This design was run with modified .lib files in place of the original ASAP7 PDK's. Gate delays, capacitances and power were changed (see the excerpt below), so these are not the results of the original ASAP7. The PDK's .lef, .gds and wire RC files are unchanged.

<file path="src/rtl/pic_pkg.sv">
// Shared definitions for the 8-level priority interrupt controller:
// level count and the rotate / priority helper functions used by the resolver.
package pic_pkg;

  localparam int PIC_LEVELS = 8;

  typedef logic [PIC_LEVELS-1:0] level_vec_t;
  typedef logic [2:0]            level_idx_t;

  // Rotate right by amt: bit (i+amt) mod 8 moves to bit i, so the level named
  // by amt lands at bit 0.
  function automatic level_vec_t rotate_right(input level_vec_t x, input level_idx_t amt);
    level_vec_t y;
    y = '0;
    for (int i = 0; i < PIC_LEVELS; i++) begin
      y[i] = x[3'(i) + amt];
    end
    return y;
  endfunction

  // Inverse of rotate_right: bit i moves back to bit (i+amt) mod 8.
  function automatic level_vec_t rotate_left(input level_vec_t x, input level_idx_t amt);
    level_vec_t y;
    y = '0;
    for (int i = 0; i < PIC_LEVELS; i++) begin
      y[3'(i) + amt] = x[i];
    end
    return y;
  endfunction

  // One-hot of the lowest set bit (bit 0 is highest priority after rotation).
  // Returns zero when nothing is set.
  function automatic level_vec_t resolve_priority(input level_vec_t x);
    return x & (~x + level_vec_t'(1));
  endfunction

  // Levels allowed to interrupt given the rotated in-service vector: every
  // bit strictly below the highest-priority in-service bit. Nothing in
  // service means everything is allowed.
  function automatic level_vec_t priority_mask(input level_vec_t isr);
    level_vec_t lowest;
    lowest = resolve_priority(isr);
    if (lowest == '0) begin
      return '1;
    end
    return lowest - level_vec_t'(1);
  endfunction

endpackage

</file>
<file path="src/rtl/priority_resolver_core.sv">
// Priority resolver: combines IRR, IMR, ISR and the rotation setting and
// registers a one-hot selection of the single level allowed to interrupt.
module priority_resolver_core
  import pic_pkg::*;
(
  input  logic       clock,
  input  logic       reset,
  input  logic [2:0] priority_rotate,
  input  logic [7:0] interrupt_mask,
  input  logic       special_fully_nested_config,
  input  logic [7:0] highest_level_in_service,
  input  logic [7:0] IRR,
  input  logic [7:0] ISR,
  output logic [7:0] interrupt
);

  // The highest-priority level is the one just above the lowest; the 3-bit
  // add wraps 7 -> 0, which makes rotate = 7 the fixed IR0-highest order.
  logic [2:0] rotate_amount;
  assign rotate_amount = priority_rotate + 3'd1;

  logic [7:0] req_rot;
  logic [7:0] isr_rot;
  logic [7:0] hl_rot;
  logic [7:0] isr_eff;
  logic [7:0] allow_mask;
  logic [7:0] pick_rot;
  logic [7:0] interrupt_next;

  // Combinational resolve in the rotated domain, where bit 0 is always the
  // highest-priority level.
  always_comb begin
    req_rot = rotate_right(IRR & ~interrupt_mask, rotate_amount);
    isr_rot = rotate_right(ISR, rotate_amount);
    hl_rot  = rotate_right(highest_level_in_service, rotate_amount);
    isr_eff = isr_rot;
    if (special_fully_nested_config) begin
      // Move the top in-service level's block one step lower so a new
      // request at that same level can still get through.
      isr_eff = (isr_rot & ~hl_rot) | {hl_rot[6:0], 1'b0};
    end
    allow_mask     = priority_mask(isr_eff);
    pick_rot       = resolve_priority(req_rot & allow_mask);
    interrupt_next = rotate_left(pick_rot, rotate_amount);
  end

  // Output register: cleared at once on reset, otherwise follows the resolve.
  always_ff @(posedge clock or posedge reset) begin
    if (reset) begin
      interrupt <= '0;
    end else begin
      interrupt <= interrupt_next;
    end
  end

endmodule

</file>
<file path="config.mk">
export PLATFORM = asap7
export DESIGN_NAME = priority_resolver_core
export DESIGN_NICKNAME = d
export VERILOG_FILES = /design/src/rtl/pic_pkg.sv /design/src/rtl/priority_resolver_core.sv
export SDC_FILE = /design/constraint.sdc
export NUM_CORES = 1
export LEC_CHECK = 0
export ABC_AREA = 1
export BC_NLDM_LIB_FILES = /design/modified/asap7sc7p5t_AO_RVT_FF_nldm_211120.lib /design/modified/asap7sc7p5t_INVBUF_RVT_FF_nldm_220122.lib /design/modified/asap7sc7p5t_OA_RVT_FF_nldm_211120.lib /design/modified/asap7sc7p5t_SIMPLE_RVT_FF_nldm_211120.lib /design/modified/asap7sc7p5t_SEQ_RVT_FF_nldm_220123.lib
export BUFFER_PORTS_ARGS = -buffer_cell BUFx2_ASAP7_75t_R
export CORE_MARGIN = 1
export CORE_UTILIZATION = 64
export CORNER = BC
export CTS_CLUSTER_SIZE = 12
export DETAILED_ROUTE_END_ITERATION = 7
export GPL_ROUTABILITY_DRIVEN = 1
export HOLD_SLACK_MARGIN = 3.0
export PLACE_DENSITY = 0.91
export SLEW_MARGIN = 20
export SYNTH_ARGS = -nofsm -noshare
export SYNTH_HDL_FRONTEND = slang
export SYNTH_SLANG_ARGS = --single-unit
</file>
<file path="constraint.sdc">
# times in ps, capacitances in fF
create_clock -name clock -period 431 [get_ports clock]
set_input_delay 21.55 -clock clock [delete_from_list [all_inputs] [get_ports clock]]
set_output_delay 21.55 -clock clock [all_outputs]
set_load 1 [all_outputs]
</file>
<file path="asap7_excerpts/config.mk">
# Excerpt of asap7/config.mk
# The design's config.mk overrides what is set with ?=.
export DONT_USE_CELLS          = *x1p*_ASAP7* *xp*_ASAP7*
export DONT_USE_CELLS          += SDF* ICG*
export PLACE_DENSITY ?= 0.60
export MIN_ROUTING_LAYER       ?= M2
export MIN_CLK_ROUTING_LAYER   ?= M4
export MAX_ROUTING_LAYER       ?= M7
</file>
<file path="asap7_excerpts/tech.lef">
# Excerpt of asap7/lef/asap7_tech_1x_201209.lef
LAYER M2
  TYPE ROUTING ;
  DIRECTION HORIZONTAL ;
  WIDTH 0.018 ;
  PITCH 0.045 0.036 ;
END M2
LAYER M3
  TYPE ROUTING ;
  DIRECTION VERTICAL ;
  PITCH 0.036 ;
  WIDTH 0.018 ;
END M3
LAYER M4
  TYPE ROUTING ;
  DIRECTION HORIZONTAL ;
  PITCH 0.048 ;
  WIDTH 0.024 ;
END M4
LAYER M5
  TYPE ROUTING ;
  DIRECTION VERTICAL ;
  PITCH 0.048 ;
  WIDTH 0.024 ;
END M5
LAYER M6
  TYPE ROUTING ;
  DIRECTION HORIZONTAL ;
  PITCH 0.064 ;
  WIDTH 0.032 ;
END M6
LAYER M7
  TYPE ROUTING ;
  DIRECTION VERTICAL ;
  PITCH 0.064 ;
  WIDTH 0.032 ;
  TYPE ROUTING ;
  DIRECTION VERTICAL ;
END M7
# Excerpt of asap7/lef/asap7sc7p5t_28_R_1x_220121a.lef
SITE asap7sc7p5t
  CLASS CORE ;
  SIZE 0.054 BY 0.270 ;
END asap7sc7p5t
</file>
<file path="asap7_excerpts/setRC.tcl">
# Excerpt of asap7/setRC.tcl
# Resistance in kohm and capacitance in fF, per um of wire. Final timing uses extracted values instead.
set_layer_rc -layer M2 -resistance 4.62311E-02 -capacitance 1.84542E-01
set_layer_rc -layer M3 -resistance 3.63251E-02 -capacitance 1.53955E-01
set_layer_rc -layer M4 -resistance 2.03083E-02 -capacitance 1.89434E-01
set_layer_rc -layer M5 -resistance 1.93005E-02 -capacitance 1.71593E-01
set_layer_rc -layer M6 -resistance 1.18619E-02 -capacitance 1.76146E-01
set_layer_rc -layer M7 -resistance 1.25311E-02 -capacitance 1.47030E-01
set_wire_rc -signal -resistance 3.23151E-02 -capacitance 1.73323E-01
set_wire_rc -clock -resistance 5.13971E-02 -capacitance 1.44549E-01
</file>
<file path="asap7_excerpts/modified/cells.lib">
/* modified .lib: these are not the original PDK's values */
/* An excerpt, not the whole library; the values are the modified ones that the flow read. It holds,
   for a selection of cell families, the type with the most instances after synthesis of run 1. Some
   cells of the worst setup path after layout of run 1 are included. Delay tables are given for some
   arcs of that path, cut to the rows and columns near its slews and loads. Where several tables fit
   an arc's edges, the slowest sets its delay; tables that set no delay on this path are left out.
   The other tables are samples, cut to their first index points. Units and nominal conditions, the
   same in each file, are given once. Other cells, attributes and tables are omitted. */
/* /design/modified/asap7sc7p5t_AO_RVT_FF_nldm_211120.lib (modified) */
library (asap7sc7p5t_AO_RVT_FF_nldm_211120) {
  delay_model : table_lookup;
  capacitive_load_unit (1,ff);
  leakage_power_unit : "1pW";
  time_unit : "1ps";
  voltage_unit : "1V";
  nom_voltage : 0.77;
  lu_table_template (delay_template_7x7_x1) {
    variable_1 : input_net_transition;
    variable_2 : total_output_net_capacitance;
  }
  power_lut_template (power_template_7x7_x1) {
    variable_1 : input_transition_time;
    variable_2 : total_output_net_capacitance;
  }
  cell (AOI21x1_ASAP7_75t_R) {
    area : 0.11664;
    leakage_power () {
      value : 84.8322;
    }
    pin (Y) {
      direction : output;
      function : "(!A1 * !B) + (!A2 * !B)";
      timing () {
        related_pin : "A2";
        timing_sense : negative_unate;
        timing_type : combinational;
        cell_rise (delay_template_7x7_x1) {
          index_1 ("5, 10");
          index_2 ("0.36, 0.72");
          values ( \
            "3.90523, 4.46981", \
            "4.58167, 5.17752" \
          );
        }
      }
      internal_power () {
        related_pin : "B";
        when : "(!A1 * !A2)";
        rise_power (power_template_7x7_x1) {
          index_1 ("5, 10");
          index_2 ("0.36, 0.72, 1.44");
          values ( \
            "0.347536, 0.352653, 0.357971", \
            "0.341687, 0.344526, 0.349534" \
          );
        }
      }
    }
    pin (A1) {
      direction : input;
      capacitance : 1.25219;
    }
    pin (A2) {
      direction : input;
      capacitance : 1.10067;
    }
    pin (B) {
      direction : input;
      capacitance : 1.25404;
    }
  }
}
/* /design/modified/asap7sc7p5t_INVBUF_RVT_FF_nldm_220122.lib (modified) */
library (asap7sc7p5t_INVBUF_RVT_FF_nldm_211120) {
  lu_table_template (delay_template_7x7_x1) {
    variable_1 : input_net_transition;
    variable_2 : total_output_net_capacitance;
  }
  cell (BUFx2_ASAP7_75t_R) {
    area : 0.0729;
    leakage_power () {
      value : 80.8901;
    }
    pin (Y) {
      direction : output;
      function : "A";
      timing () {
        related_pin : "A";
        timing_sense : positive_unate;
        timing_type : combinational;
        cell_fall (delay_template_7x7_x1) {
          index_1 ("5, 10, 20");
          index_2 ("11.52, 23.04");
          values ( \
            "22.9358, 34.6449", \
            "24.3349, 36.057", \
            "27.0274, 38.743" \
          );
        }
      }
    }
    pin (A) {
      direction : input;
      capacitance : 0.496256;
    }
  }
  cell (INVx1_ASAP7_75t_R) {
    area : 0.04374;
    leakage_power () {
      value : 34.5732;
    }
    pin (Y) {
      direction : output;
      function : "!A";
    }
    pin (A) {
      direction : input;
      capacitance : 0.546973;
    }
  }
  cell (INVx6_ASAP7_75t_R) {
    area : 0.11664;
    pin (Y) {
      direction : output;
      function : "!A";
      timing () {
        related_pin : "A";
        timing_sense : negative_unate;
        timing_type : combinational;
        cell_rise (delay_template_7x7_x1) {
          index_1 ("10, 20, 40");
          index_2 ("5.76, 11.52, 23.04");
          values ( \
            "4.04163, 5.55258, 8.47016", \
            "5.27151, 7.26919, 10.3633", \
            "6.9789, 9.64838, 13.6692" \
          );
        }
      }
    }
    pin (A) {
      direction : input;
      capacitance : 3.09322;
    }
  }
}
/* /design/modified/asap7sc7p5t_OA_RVT_FF_nldm_211120.lib (modified) */
library (asap7sc7p5t_OA_RVT_FF_nldm_211120) {
  lu_table_template (delay_template_7x7_x1) {
    variable_1 : input_net_transition;
    variable_2 : total_output_net_capacitance;
  }
  cell (OAI21x1_ASAP7_75t_R) {
    area : 0.11664;
    leakage_power () {
      value : 98.9006;
    }
    pin (Y) {
      direction : output;
      function : "(!A1 * !A2) + (!B)";
      timing () {
        related_pin : "B";
        timing_sense : negative_unate;
        timing_type : combinational;
        when : "(!A1 * A2)";
        cell_fall (delay_template_7x7_x1) {
          index_1 ("5, 10, 20, 40");
          index_2 ("2.88, 5.76");
          values ( \
            "6.97037, 10.6993", \
            "7.87053, 11.6249", \
            "9.74938, 13.5598", \
            "12.3885, 17.1643" \
          );
        }
      }
    }
    pin (A1) {
      direction : input;
      capacitance : 1.21443;
    }
    pin (A2) {
      direction : input;
      capacitance : 1.05734;
    }
    pin (B) {
      direction : input;
      capacitance : 1.35131;
    }
  }
}
/* /design/modified/asap7sc7p5t_SIMPLE_RVT_FF_nldm_211120.lib (modified) */
library (asap7sc7p5t_SIMPLE_RVT_FF_nldm_250407) {
  lu_table_template (delay_template_7x7) {
    variable_1 : input_net_transition;
    variable_2 : total_output_net_capacitance;
  }
  power_lut_template (power_template_7x7) {
    variable_1 : input_transition_time;
    variable_2 : total_output_net_capacitance;
  }
  cell (AND2x2_ASAP7_75t_R) {
    area : 0.08748;
    cell_leakage_power : 88.6478;
    leakage_power () {
      value : 88.6478;
    }
    pin (Y) {
      direction : output;
      function : "(A * B)";
    }
    pin (A) {
      direction : input;
      capacitance : 0.678632;
    }
    pin (B) {
      direction : input;
      capacitance : 0.692413;
    }
  }
  cell (AND3x1_ASAP7_75t_R) {
    area : 0.08748;
    pin (Y) {
      direction : output;
      function : "(A * B * C)";
      timing () {
        related_pin : "A";
        timing_sense : positive_unate;
        timing_type : combinational;
        cell_rise (delay_template_7x7) {
          index_1 ("10, 20");
          index_2 ("0.72, 1.44, 2.88");
          values ( \
            "9.69511, 11.1464, 13.6344", \
            "11.1141, 12.573, 15.0689" \
          );
        }
      }
    }
    pin (A) {
      direction : input;
      capacitance : 0.783986;
    }
    pin (B) {
      direction : input;
      capacitance : 0.734936;
    }
    pin (C) {
      direction : input;
      capacitance : 0.7745;
    }
  }
  cell (NAND2x1_ASAP7_75t_R) {
    area : 0.08748;
    cell_leakage_power : 61.3392;
    leakage_power () {
      value : 61.3392;
    }
    pin (Y) {
      direction : output;
      function : "(!A) + (!B)";
      timing () {
        related_pin : "B";
        timing_sense : negative_unate;
        timing_type : combinational;
        cell_rise (delay_template_7x7) {
          index_1 ("5, 10, 20");
          index_2 ("1.44, 2.88");
          values ( \
            "5.65222, 8.3485", \
            "6.74315, 9.44534", \
            "8.7312, 11.7401" \
          );
        }
      }
      internal_power () {
        related_pin : "B";
        rise_power (power_template_7x7) {
          index_1 ("5, 10");
          index_2 ("0.72, 1.44");
          values ( \
            "0.347049, 0.379437", \
            "0.316529, 0.344629" \
          );
        }
      }
    }
    pin (A) {
      direction : input;
      capacitance : 0.960292;
    }
    pin (B) {
      direction : input;
      capacitance : 0.961689;
    }
  }
  cell (NOR2x1_ASAP7_75t_R) {
    area : 0.08748;
    cell_leakage_power : 43.1205;
    leakage_power () {
      value : 43.1205;
    }
    pin (Y) {
      direction : output;
      function : "(!A * !B)";
      timing () {
        related_pin : "A";
        timing_sense : negative_unate;
        timing_type : combinational;
        cell_fall (delay_template_7x7) {
          index_1 ("5, 10");
          index_2 ("0.72, 1.44, 2.88");
          values ( \
            "4.38892, 5.51307, 7.68247", \
            "5.33899, 6.47426, 8.65658" \
          );
        }
      }
      internal_power () {
        related_pin : "B";
        rise_power (power_template_7x7) {
          index_1 ("5, 10");
          index_2 ("0.72, 1.44");
          values ( \
            "0.664366, 0.679719", \
            "0.647295, 0.660028" \
          );
        }
      }
    }
    pin (A) {
      direction : input;
      capacitance : 1.11123;
    }
    pin (B) {
      direction : input;
      capacitance : 1.12627;
    }
  }
  cell (TIEHIx1_ASAP7_75t_R) {
    area : 0.04374;
    cell_leakage_power : 0.665931;
    leakage_power () {
      value : 0.665931;
    }
    pin (H) {
      direction : output;
      function : "1";
    }
  }
  cell (XNOR2x1_ASAP7_75t_R) {
    area : 0.17496;
    cell_leakage_power : 154.839;
    leakage_power () {
      value : 154.839;
    }
    pin (Y) {
      direction : output;
      function : "(A * B) + (!A * !B)";
      timing () {
        related_pin : "A";
        timing_sense : non_unate;
        timing_type : combinational;
        cell_rise (delay_template_7x7) {
          index_1 ("5, 10");
          index_2 ("0.72, 1.44, 2.88");
          values ( \
            "5.78245, 7.32754, 10.2966", \
            "7.00561, 8.52158, 11.4882" \
          );
        }
      }
    }
    pin (A) {
      direction : input;
      capacitance : 1.59716;
    }
    pin (B) {
      direction : input;
      capacitance : 1.61428;
    }
  }
}
/* /design/modified/asap7sc7p5t_SEQ_RVT_FF_nldm_220123.lib (modified) */
library (asap7sc7p5t_SEQ_RVT_FF_nldm_220123) {
  lu_table_template (delay_template_7x7) {
    variable_1 : input_net_transition;
    variable_2 : total_output_net_capacitance;
  }
  cell (DFFASRHQNx1_ASAP7_75t_R) {
    area : 0.37908;
    leakage_power () {
      value : 196.391;
    }
    pin (QN) {
      direction : output;
      function : "IQN";
      timing () {
        related_pin : "CLK";
        timing_sense : non_unate;
        timing_type : rising_edge;
        cell_rise (delay_template_7x7) {
          index_1 ("5, 10, 20");
          index_2 ("0.72, 1.44");
          values ( \
            "22.9052, 25.095", \
            "23.8446, 26.0406", \
            "25.5234, 27.7197" \
          );
        }
      }
    }
    pin (CLK) {
      direction : input;
      capacitance : 0.442774;
    }
    pin (D) {
      direction : input;
      capacitance : 0.548618;
    }
    pin (RESETN) {
      direction : input;
      capacitance : 0.70656;
    }
    pin (SETN) {
      direction : input;
      capacitance : 1.02472;
    }
    ff (IQN,IQNN) {
      clear : "!SETN";
      clocked_on : "CLK";
      next_state : "!D";
      preset : "!RESETN";
    }
  }
}
</file>
# results with the modified .lib
Cells and area after synthesis of run 1, for the excerpt's cell types
{"cell_type": "NAND2x1", "n": 85, "total_area_um2": 7.436}
{"cell_type": "NOR2x1", "n": 57, "total_area_um2": 4.986}
{"cell_type": "INVx1", "n": 50, "total_area_um2": 2.187}
{"cell_type": "AOI21x1", "n": 48, "total_area_um2": 5.599}
{"cell_type": "OAI21x1", "n": 32, "total_area_um2": 3.732}
{"cell_type": "AND2x2", "n": 26, "total_area_um2": 2.274}
{"cell_type": "AND3x1", "n": 16, "total_area_um2": 1.400}
{"cell_type": "BUFx2", "n": 10, "total_area_um2": 0.729}
{"cell_type": "DFFASRHQNx1", "n": 8, "total_area_um2": 3.033}
{"cell_type": "XNOR2x1", "n": 1, "total_area_um2": 0.175}
{"cell_type": "INVx6", "n": 1, "total_area_um2": 0.117}
{"cell_type": "TIEHIx1", "n": 1, "total_area_um2": 0.044}
{"cell_type": "other types (16)", "n": 115, "total_area_um2": 14.595}
{"cell_type": "total", "n": 450, "total_area_um2": 46.306}

Cell delays on the worst setup path of the routed design of run 1
Extracted parasitics: loads include the wires, and delays are computed at the effective capacitance, not at the whole load.
{"block": "layout_path_start", "path_kind": "input port to flip-flop", "input_arrival_ps": 21.6}
{"cell_type": "BUFx2", "pins": "A->Y", "edges": "fall->fall", "input_wire_delay_ps": 0.0, "input_slew_ps": 0.1, "load_fF": 15.29, "cell_delay_ps": 22.2}
{"cell_type": "BUFx3", "pins": "A->Y", "edges": "fall->fall", "input_wire_delay_ps": 1.8, "input_slew_ps": 40.3, "load_fF": 38.05, "cell_delay_ps": 38.2}
{"cell_type": "NAND2x1", "pins": "A->Y", "edges": "fall->rise", "input_wire_delay_ps": 10.9, "input_slew_ps": 72.5, "load_fF": 1.45, "cell_delay_ps": 17.2}
{"cell_type": "OAI21x1", "pins": "B->Y", "edges": "rise->fall", "input_wire_delay_ps": 0.1, "input_slew_ps": 18.4, "load_fF": 3.25, "cell_delay_ps": 9.7}
{"cell_type": "NAND2x1", "pins": "B->Y", "edges": "fall->rise", "input_wire_delay_ps": 0.8, "input_slew_ps": 18.8, "load_fF": 2.28, "cell_delay_ps": 10.1}
{"cell_type": "AND3x1", "pins": "A->Y", "edges": "rise->rise", "input_wire_delay_ps": 0.1, "input_slew_ps": 19.3, "load_fF": 2.00, "cell_delay_ps": 13.4}
{"cell_type": "INVx1", "pins": "A->Y", "edges": "rise->fall", "input_wire_delay_ps": 0.1, "input_slew_ps": 9.5, "load_fF": 2.29, "cell_delay_ps": 5.3}
{"cell_type": "NAND2x1", "pins": "A->Y", "edges": "fall->rise", "input_wire_delay_ps": 0.2, "input_slew_ps": 7.7, "load_fF": 1.58, "cell_delay_ps": 7.4}
{"cell_type": "AOI21x1", "pins": "A1->Y", "edges": "rise->fall", "input_wire_delay_ps": 0.2, "input_slew_ps": 10.0, "load_fF": 9.00, "cell_delay_ps": 13.5}
{"cell_type": "AOI21x1", "pins": "B->Y", "edges": "fall->rise", "input_wire_delay_ps": 1.0, "input_slew_ps": 28.1, "load_fF": 6.64, "cell_delay_ps": 17.5}
{"cell_type": "NAND2x2", "pins": "A->Y", "edges": "rise->fall", "input_wire_delay_ps": 0.6, "input_slew_ps": 27.5, "load_fF": 16.51, "cell_delay_ps": 16.7}
{"cell_type": "INVx6", "pins": "A->Y", "edges": "fall->rise", "input_wire_delay_ps": 1.1, "input_slew_ps": 30.2, "load_fF": 7.81, "cell_delay_ps": 6.8}
{"cell_type": "NAND2x2", "pins": "A->Y", "edges": "rise->fall", "input_wire_delay_ps": 0.6, "input_slew_ps": 9.2, "load_fF": 3.90, "cell_delay_ps": 6.1}
{"cell_type": "INVx3", "pins": "A->Y", "edges": "fall->rise", "input_wire_delay_ps": 0.2, "input_slew_ps": 11.8, "load_fF": 11.41, "cell_delay_ps": 8.1}
{"cell_type": "AND3x1", "pins": "A->Y", "edges": "rise->rise", "input_wire_delay_ps": 0.3, "input_slew_ps": 14.7, "load_fF": 1.39, "cell_delay_ps": 11.7}
{"cell_type": "NOR2x1", "pins": "A->Y", "edges": "rise->fall", "input_wire_delay_ps": 0.2, "input_slew_ps": 7.6, "load_fF": 1.20, "cell_delay_ps": 5.6}
{"cell_type": "AOI21x1", "pins": "A2->Y", "edges": "fall->rise", "input_wire_delay_ps": 0.1, "input_slew_ps": 6.6, "load_fF": 0.62, "cell_delay_ps": 4.5}
{"block": "layout_capture", "arrival_time_ps": 253.7, "required_time_ps": 444.7, "slack_ps": 191.0}

# results with the modified .lib
==> results of run 1 <==
-- layer usage --
metal	global-route usage (%)	part of all wire, %	vias up
M1	-	-	1526
M2	23.3	35	1916
M3	22.0	52	213
M4	2.35	11	19
M5	1.76	1.8	0
M6	0	0	0
M7	0	0	-
-- critical path, cell delays in order --
cell and delay (ps):
BUFx2 22, BUFx3 38, NAND2x1 17, OAI21x1 10
NAND2x1 10, AND3x1 13, INVx1 5, NAND2x1 7
AOI21x1 13, AOI21x1 18, NAND2x2 17, INVx6 7
NAND2x2 6, INVx3 8, AND3x1 12, NOR2x1 6
AOI21x1 5
-- cells in the final DEF, fill, tap and decap left out, drive strengths merged, types with 6 or more instances in the layout --
| cell type | instances |
|---|---|
| AND2 | 27 |
| AND3 | 16 |
| AND4 | 10 |
| AO21 | 27 |
| AOI21 | 48 |
| BUF | 49 |
| DFFASRHQN | 8 |
| INV | 56 |
| NAND2 | 88 |
| NAND3 | 36 |
| NOR2 | 62 |
| NOR3 | 8 |
| OA21 | 6 |
| OAI21 | 32 |
| TIEHI | 8 |
-- synthesized netlist by cell type --
cell / number / area [µm²]
DFFASRHQNx1: 8 / 3.03
INVx1: 50 / 2.19
OAI22x1: 2 / 0.292
INVx6: 1 / 0.117
BUFx12f: 1 / 0.262
OAI21x1: 32 / 3.73
NOR3x1: 8 / 1.28
NOR2x2: 5 / 0.729
AO21x1: 27 / 2.36
AOI21x1: 48 / 5.60
OA21x2: 6 / 0.612
TIEHIx1: 1 / 0.0437
AND3x1: 16 / 1.40
AND2x2: 26 / 2.27
AND4x1: 10 / 1.02
NOR2x1: 57 / 4.99
INVx5: 1 / 0.102
AND2x4: 1 / 0.146
NAND2x1: 85 / 7.44
BUFx3: 3 / 0.262
INVx2: 2 / 0.117
NAND2x2: 3 / 0.437
BUFx4f: 4 / 0.467
BUFx2: 10 / 0.729
BUFx6f: 4 / 0.583
INVx3: 2 / 0.146
NAND3x1: 36 / 5.77
XNOR2x1: 1 / 0.175
-- where the power goes --
group / total (mW) / leakage (nW) / internal, mW / switching, mW
sequential: 0.0159 / 0.849 / 0.0154 / 0.000508
clock: 0.0165 / 0.121 / 0.00846 / 0.00800
combinational: 0.185 / 27.0 / 0.0623 / 0.122
-- path summary, 6_finish.rpt --
kind / cells after the start / to / slack (ps) / from
min in group clock: 8 / interrupt[5] / 46 / priority_rotate[2]
worst min-delay path: 2 / interrupt[4] / 4 / reset
worst max-delay path: 17 / interrupt[1] / 191 / priority_rotate[0]
max in group asynchronous: 2 / interrupt[6] / 419 / reset
-- cell families (layout without fill, tap and decap cells) --
| logic type | count (synthesis) | after routing | share of synthesized area [%] |
|---|---|---|---|
| and+or+nand+nor | 247 | 247 | 55.0 |
| DFF | 8 | 8 | 6.55 |
| buffers and inverters | 78 | 105 | 10.7 |
| AOI/OAI and AO/OA | 115 | 115 | 27.2 |
| xor gates and xnor gates | 1 | 1 | 0.378 |
| other | 1 | 8 | 0.0945 |
-- final cells by class --
class | instances | area, µm² | share of cell area, %
Inverter | 56 | 2.67 | 5.37
Tap cell | 62 | 1.81 | 3.64
Tie cell | 8 | 0.350 | 0.704
Timing Repair Buffer | 46 | 3.37 | 6.78
Clock buffer | 3 | 0.219 | 0.440
Sequential cell | 8 | 3.03 | 6.10
Multi-Input combinational cell | 363 | 38.3 | 77.0
-- through the flow --
step	setup WS (ps)	utilization, %	std cells	cell area, µm²	total power [mW]
floorplan	237	-	457	46.6	0.181
global placement	180	69.7	543	49.5	0.196
detailed placement	173	69.7	543	49.5	0.200
CTS	196	70.0	546	49.7	0.216
global route	184	70.0	546	49.7	0.225
finish	191	70.0	546	49.7	0.217
==> out/metrics.csv, run 1 <==
stage,metric,value,unit
global_route,number of global-route vias before repair,3505,
pwr,Max rail drop VDD,1.05,mV
cells_and_area,Area Growth Syn to Fin,7.34,%
cts,clk sink count,8,
route,DR WL M3,472,µm
setup_path,CP max FO,36,
route,# DRC,0,
floorplanning,Die ar.,110,µm²
logic_synthesis,Syn Std Cell Area,46.3,µm²
route,initial DRC count,58,
cts,clk slew on worst S/H paths,9,ps
timing,Final Cycle Share,55.7,%
status,status,completed,
logic_synthesis,Synth Instances,450,
cts,CTS tree,built,
logic_synthesis,Synth cell types,28,
timing,unrepaired setup endpoints after global routing,false,
placement,gp weighted congestion,0.583,
route,number of detailed-route iterations in the first pass,3,
cts,Root Buffer,BUFx2,
timing,hold slack,3.97,ps
floorplanning,core footprint,71.0,µm²
setup_path,nature of the critical path endpoint,register,
timing,Pins Over Slew Limit,0,
cts,Clock Path Buffers,2,
flow_run,Max-Cap Viols,0,
cells_and_area,Final #Nets,524,
logic_synthesis,Mapped Avg Cell Area,0.103,µm²
floorplanning,die height,10.5,µm
cts,Post-CTS Resized,0,
timing,setup violators final,0,
route,Routed Antenna Nets,0,
cts,H-tree depth,1,
logic_synthesis,#FFs+latches synth,8,
placement,hpwl dp,801,µm
setup_path,Worst EP arrival,254,ps
route,DR vias/cell,6.73,
hold_path,Hold Path Class,in2async,
cells_and_area,biggest regs,interrupt: 8 flops,
timing,post-route minimum period,240,ps
timing,Final Hold Viols,0,
logic_synthesis,"Seq/Total Area, Yosys",6.55,%
timing,Total Neg Setup Slack,0,ps
route,M4 WL,100,µm
setup_path,Startpoint Class,input pin,
setup_path,CP required,445,ps
floorplanning,Initial Util,65.3,%
global_route,grt ovf,0,
cells_and_area,"Most flops, register",interrupt,
placement,port buffer count,45,
timing,Rel. slew slack,72.6,%
timing,FMAX,4.17,GHz
global_route,first-pass GRT wire length,1530,µm
floorplanning,Core Rows,31,
global_route,largest net degree at the start of global routing,37,
route,WL per Instance,1.66,µm
floorplanning,I/O Pins,46,
cts,cts hold-fix bufs,0,
global_route,total track usage,10.3,%
cells_and_area,share of layout cells above drive strength 1,19.8,%
cells_and_area,fill cell count,381,
cts,cts bufs inserted,3,
setup_path,critical setup path kind,in2reg,
cells_and_area,antenna cells,0,
floorplanning,Die W,10.5,µm
cells_and_area,number of flip-flops in the largest register,8,
timing,measured slew at the worst slew-check pin,87.8,ps
pwr,P_leak,28.0,nW
cts,Setup Buffers After CTS,0,
logic_synthesis,Yosys warning total,1,
route,drt total wl,909,µm
route,vias,3674,
pwr,P per Cell Area,4360,nW/µm²
route,M2 WL,321,µm
No activity file was read; power rests on OpenSTA's default activity.
==> run 2: changes to the inputs <==
Settings changed: CORE_UTILIZATION 64 to 54, PLACE_DENSITY 0.91 to 0.83.
Clock period 431 ps to 220 ps, I/O delays scaled along.
# results with the modified .lib
==> run 2 against run 1 <==
  * Critical path depth is 2 lower
  * Design area is 3.8% higher
  * Power is 100% higher
  * Worst setup slack worse by 170 ps
  * Sequential power is 97% higher
  * First-iteration DRC count is 1.7% higher
  * Clock power is 93% higher
  * Hold slack better by 0.58 ps
  * Largest power group unchanged
  * Count of clock-buffer cells in the layout stayed put
  * Combinational power is 100% higher
  * Flip-flop and latch count stayed put
  * Sequential share of layout area is 0.22 points lower
==> out/metrics.csv, run 2 (synthesis gave the netlist of run 1 again) <==
stage,metric,value,unit,change
floorplanning,Initial Util,54.6,%,-11 points
cts,Post-CTS Resized,0,,unchanged
timing,measured slew at the worst slew-check pin,60.8,ps,-27.0 ps
global_route,grt ovf,0,,unchanged
route,drt total wl,920,µm,+1.2%
floorplanning,core footprint,84.8,µm²,+19%
floorplanning,Die ar.,127,µm²,+15%
cells_and_area,Multi-input gate area,38.3,µm²,unchanged
cells_and_area,Area Growth Syn to Fin,11.4,%,
route,M2 WL,343,µm,+6.9%
setup_path,Startpoint Class,input pin,,
route,# DRC,0,,unchanged
timing,Total Neg Setup Slack,0,ps,unchanged
route,Routed Antenna Nets,0,,unchanged
timing,setup violators final,0,,unchanged
floorplanning,I/O Pins,46,,unchanged
cts,cts bufs inserted,3,,unchanged
route,initial DRC count,59,,+1.7%
cells_and_area,fill cell count,452,,+19%
route,DR WL M3,484,µm,+2.5%
pwr,Max rail drop VDD,3.50,mV,+230%
global_route,number of global-route vias before repair,3550,,+1.3%
global_route,largest net degree at the start of global routing,19,,-49%
global_route,first-pass GRT wire length,1570,µm,+2.7%
status,status,completed,,
timing,Pins Over Slew Limit,0,,unchanged
timing,post-route minimum period,194,ps,
flow_run,Max-Cap Viols,0,,unchanged
timing,min setup slack post-route,25.6,ps,-165 ps
cts,H-tree depth,1,,unchanged
route,M4 WL,76,µm,-24%
cts,clk sink count,8,,unchanged
placement,port buffer count,45,,unchanged
placement,gp weighted congestion,0.587,,+0.72%
cts,CTS tree,built,,
timing,Final Cycle Share,88.4,%,
pwr,total power,0.434,mW,+100%
cells_and_area,biggest regs,interrupt: 8 flops,,
cts,Setup Buffers After CTS,0,,unchanged
route,vias,3738,,+1.7%
setup_path,critical setup path kind,in2reg,,
timing,FMAX,5.14,GHz,
setup_path,CP max FO,16,,-56%
placement,Post-Place Worst Slack,8.66,ps,-164 ps
cells_and_area,antenna cells,0,,unchanged
hold_path,Hold Path Class,in2async,,
cells_and_area,most frequent cells in the layout,"85 x NAND2x1, 57 x NOR2x1, 50 x INVx1",,
cells_and_area,number of flip-flops in the largest register,8,,unchanged
cts,Clock Path Buffers,2,,unchanged
cells_and_area,Final #Nets,541,,+3.2%
global_route,total track usage,9.35,%,-0.97 points
cts,clk slew on worst S/H paths,8,ps,about the same
route,number of detailed-route iterations in the first pass,3,,unchanged
pwr,P_leak,29.3,nW,+4.7%
cells_and_area,register area,3.03,µm²,unchanged
cells_and_area,"Most flops, register",interrupt,,
cells_and_area,share of layout cells above drive strength 1,22.6,%,+2.7 points
floorplanning,die height,11.3,µm,+7.2%
timing,Rel. slew slack,81.0,%,+8.4 points
placement,hpwl dp,820,µm,+2.5%
floorplanning,Die W,11.3,µm,+7.2%
setup_path,CP required,234,ps,-211 ps
timing,Final Hold Viols,0,,unchanged
setup_path,nature of the critical path endpoint,register,,
timing,unrepaired setup endpoints after global routing,false,,
cells_and_area,"most common cell after layout, fill and taps aside",NAND2x1,,
pwr,P per Cell Area,8420,nW/µm²,+93%
route,DR vias/cell,6.57,,-2.4%
route,WL per Instance,1.62,µm,-2.9%
setup_path,Worst EP arrival,208,ps,-46 ps
floorplanning,Core Rows,34,,+9.7%
cts,Root Buffer,BUFx2,,
==> run 2: final timing paths <==
check | start | to | slack (ps) | cells past startpoint
worst max-delay path | priority_rotate[1] | interrupt[1] | 26 | 15
worst min-delay path | reset | interrupt[4] | 5 | 3
max in group asynchronous | reset | interrupt[7] | 208 | 3
min in group clock | priority_rotate[2] | interrupt[5] | 29 | 8
==> run 2: per-layer routing <==
layer | GRT usage [%] | vias up | share of wire [%]
M1 | - | 1560 | -
M2 | 20.8 | 2001 | 37
M3 | 20.5 | 160 | 53
M4 | 1.84 | 17 | 8.3
M5 | 1.64 | 0 | 1.7
M6 | 0 | 0 | 0
M7 | 0 | - | 0
==> run 2: layout make-up <==
type	instances	area share, %
multi-input combinational	363	74.2
timing repair buffer	63	9.84
sequential	8	5.88
inverter	56	5.17
tap	68	3.84
tie	8	0.678
clock buffer	3	0.424
==> run 2: per-stage QoR <==
step	hold slack, ps	utilization [%]	instance area, µm²	std cells
2_1_floorplan	10.2	-	46.6	457
3_3_place_gp	22.1	60.5	51.3	565
3_5_place_dp	22.2	60.5	51.3	565
4_1_cts	4.40	60.9	51.6	569
5_1_grt	5.58	60.9	51.6	569
6_report	4.55	60.9	51.6	569
==> run 2: repair_timing <==
| item | in CTS | in global routing |
|---|---|---|
| endpoints found under the setup margin | 0 | 0 |
| hold endpoints to repair | 8 | 0 |
| hold buffers | 1 | 0 |
==> run 2: worst max-delay path, cell delays in order <==
cell	delay, ps
BUFx2	27
XNOR2x1	38
NAND2x1	12
NAND2x1	8
OAI21x1	5
OAI21x1	6
NOR2x1	10
NAND2x1	12
NOR2x1	12
AOI21x1	17
NAND2x2	9
INVx3	8
AND3x1	11
NOR2x1	6
AOI21x1	5
==> run 2: where the power goes <==
| group | total [mW] | internal [mW] | switching, mW |
|---|---|---|---|
| combinational | 0.371 | 0.130 | 0.241 |
| clock | 0.0318 | 0.0166 | 0.0152 |
| sequential | 0.0313 | 0.0302 | 0.00102 |
==> run 3: changes to the inputs <==
Settings changed: CTS_BUF_LIST from default to BUFx16f_ASAP7_75t_R.
# results with the modified .lib
==> run 3 against run 2 <==
  * Worst setup slack got worse by 0.079 ps
  * Clock power increased to 4.3 times the previous value
  * Hold slack better by 2.3 ps
  * Critical path depth is the same
  * Sequential power barely moved
  * Critical endpoint unchanged
==> out/metrics.csv, run 3 (synthesis gave the netlist of run 1 again) <==
stage,metric,value,unit,change
cts,clk slew on worst S/H paths,5,ps,-4 ps
setup_path,Worst EP arrival,208,ps,about the same
global_route,M3 usage,20.6,%,+0.099 points
cells_and_area,fin cells,569,,unchanged
floorplanning,die height,11.3,µm,unchanged
cells_and_area,number of flip-flops in the largest register,8,,unchanged
setup_path,max incr delay on CP,38,ps,about the same
route,M2 WL,342,µm,-0.29%
global_route,M2 GRT Util,20.8,%,unchanged
route,initial DRC count,51,,-14%
route,M4 WL,79,µm,+3.9%
route,number of detailed-route iterations in the first pass,3,,unchanged
floorplanning,Initial Util,54.6,%,unchanged
global_route,grt ovf,0,,unchanged
pwr,P per Cell Area,10300,nW/µm²,+23%
route,# DRC,0,,unchanged
timing,Final Cycle Share,88.4,%,about the same
pwr,Max rail drop VDD,5.50,mV,+57%
cts,CTS tree,built,,
timing,hold slack,6.81,ps,+2.26 ps
setup_path,Startpoint Class,input pin,,
cts,Root Buffer,BUFx16f,,
placement,gp weighted congestion,0.587,,unchanged
route,DR vias/cell,6.54,,-0.37%
global_route,largest net degree at the start of global routing,19,,unchanged
global_route,M4 usage,2.16,%,+0.32 points
cells_and_area,Area Growth Syn to Fin,13.0,%,
cts,clk sink count,8,,unchanged
cts,cts bufs inserted,3,,unchanged
status,status,completed,,
floorplanning,I/O Pins,46,,unchanged
setup_path,Worst path top cell family by delay,simple AND/OR/NAND/NOR gates,,
timing,Rel. slew slack,81.0,%,unchanged
route,DR WL M3,484,µm,unchanged
cells_and_area,antenna cells,0,,unchanged
timing,Final Hold Viols,0,,unchanged
floorplanning,Die ar.,127,µm²,unchanged
placement,Post-Place Worst Slack,8.66,ps,unchanged
cells_and_area,biggest regs,interrupt: 8 flops,,
setup_path,CP max FO,16,,unchanged
setup_path,Worst path slowest cell,XNOR2x1,,
cells_and_area,Final #Nets,541,,unchanged
floorplanning,Die W,11.3,µm,unchanged
setup_path,nature of the critical path endpoint,register,,
hold_path,Hold Path Class,in2async,,
route,drt total wl,924,µm,+0.43%
timing,unrepaired setup endpoints after global routing,false,,
placement,hpwl dp,820,µm,unchanged
timing,setup violators final,0,,unchanged
timing,post-route minimum period,194,ps,+0.0789 ps
placement,port buffer count,45,,unchanged
timing,measured slew at the worst slew-check pin,60.8,ps,unchanged
route,WL per Instance,1.62,µm,+0.43%
timing,Pins Over Slew Limit,0,,unchanged
setup_path,worst path bufs/invs,2,,unchanged
global_route,Most Crowded Layer GR,M2,,
setup_path,critical setup path kind,in2reg,,
flow_run,Max-Cap Viols,0,,unchanged
cells_and_area,most frequent cells in the layout,"85 x NAND2x1, 57 x NOR2x1, 50 x INVx1",,
setup_path,CP Cell Sequence,"BUFx2, XNOR2x1, NAND2x1, NAND2x1, OAI21x1, OAI21x1, NOR2x1, NAND2x1, NOR2x1, AOI21x1, NAND2x2, INVx3, AND3x1, NOR2x1, AOI21x1",,
cts,H-tree depth,1,,unchanged
timing,min setup slack post-route,25.5,ps,-0.0789 ps
route,Routed Antenna Nets,0,,unchanged
timing,Total Neg Setup Slack,0,ps,unchanged
cells_and_area,"most common cell after layout, fill and taps aside",NAND2x1,,
placement,Cells after DPL,565,,unchanged
timing,FMAX,5.14,GHz,about the same
floorplanning,core footprint,84.8,µm²,unchanged
cts,Clock Path Buffers,2,,unchanged
global_route,number of global-route vias before repair,3553,,+0.085%
cells_and_area,share of layout cells above drive strength 1,22.6,%,unchanged
cells_and_area,"Most flops, register",interrupt,,
setup_path,CP required,234,ps,about the same
route,vias,3724,,-0.37%
global_route,first-pass GRT wire length,1580,µm,+0.45%
pwr,total power,0.540,mW,+24%
global_route,total track usage,9.46,%,+0.11 points
pwr,P_leak,30.1,nW,+2.7%
floorplanning,Core Rows,34,,unchanged
==> run 3: power breakdown <==
group	leakage [nW]	internal (mW)	switching [mW]
registers	0.849	0.0304	0.00102
logic	28.3	0.130	0.241
clock network	0.910	0.113	0.0249
total	30.1	0.273	0.267
==> run 3: layout make-up <==
class                      count  area, µm²
clock buffer                   3      0.962
fill                         444       32.4
inverter                      56       2.67
multi-input combinational    363       38.3
sequential                     8       3.03
tap                           68       1.98
tie                            8      0.350
timing repair buffer          63       5.07
==> run 3: path summary, 6_finish.rpt <==
path                                    start  cells past startpoint  slack, ps      endpoint
min                                     reset                      3          7  interrupt[3]
min in group clock         priority_rotate[2]                      8         29  interrupt[5]
max                        priority_rotate[1]                     15         26  interrupt[1]
max in group asynchronous               reset                      3        208  interrupt[7]
==> run 3: layer usage <==
| layer | vias to the layer above | part of all wire [%] |
|---|---|---|
| M1 | 1560 | - |
| M2 | 1984 | 37 |
| M3 | 161 | 52 |
| M4 | 19 | 8.5 |
| M5 | 0 | 1.9 |
| M6 | 0 | 0 |
| M7 | - | 0 |
==> run 3: per-stage QoR <==
stage / utilization (%) / cell area (µm²)
after floorplan: - / 46.6
after CTS: 61.7 / 52.3
final: 61.7 / 52.3
after global placement: 60.5 / 51.3
after detailed placement: 60.5 / 51.3
after global routing: 61.7 / 52.3
==> run 3: timing repair <==
action,in CTS,in global routing
resized for setup,0,0
endpoints found under the setup margin,0,0
setup buffers,0,0
hold buffers,1,0
endpoints found under the hold margin,8,0
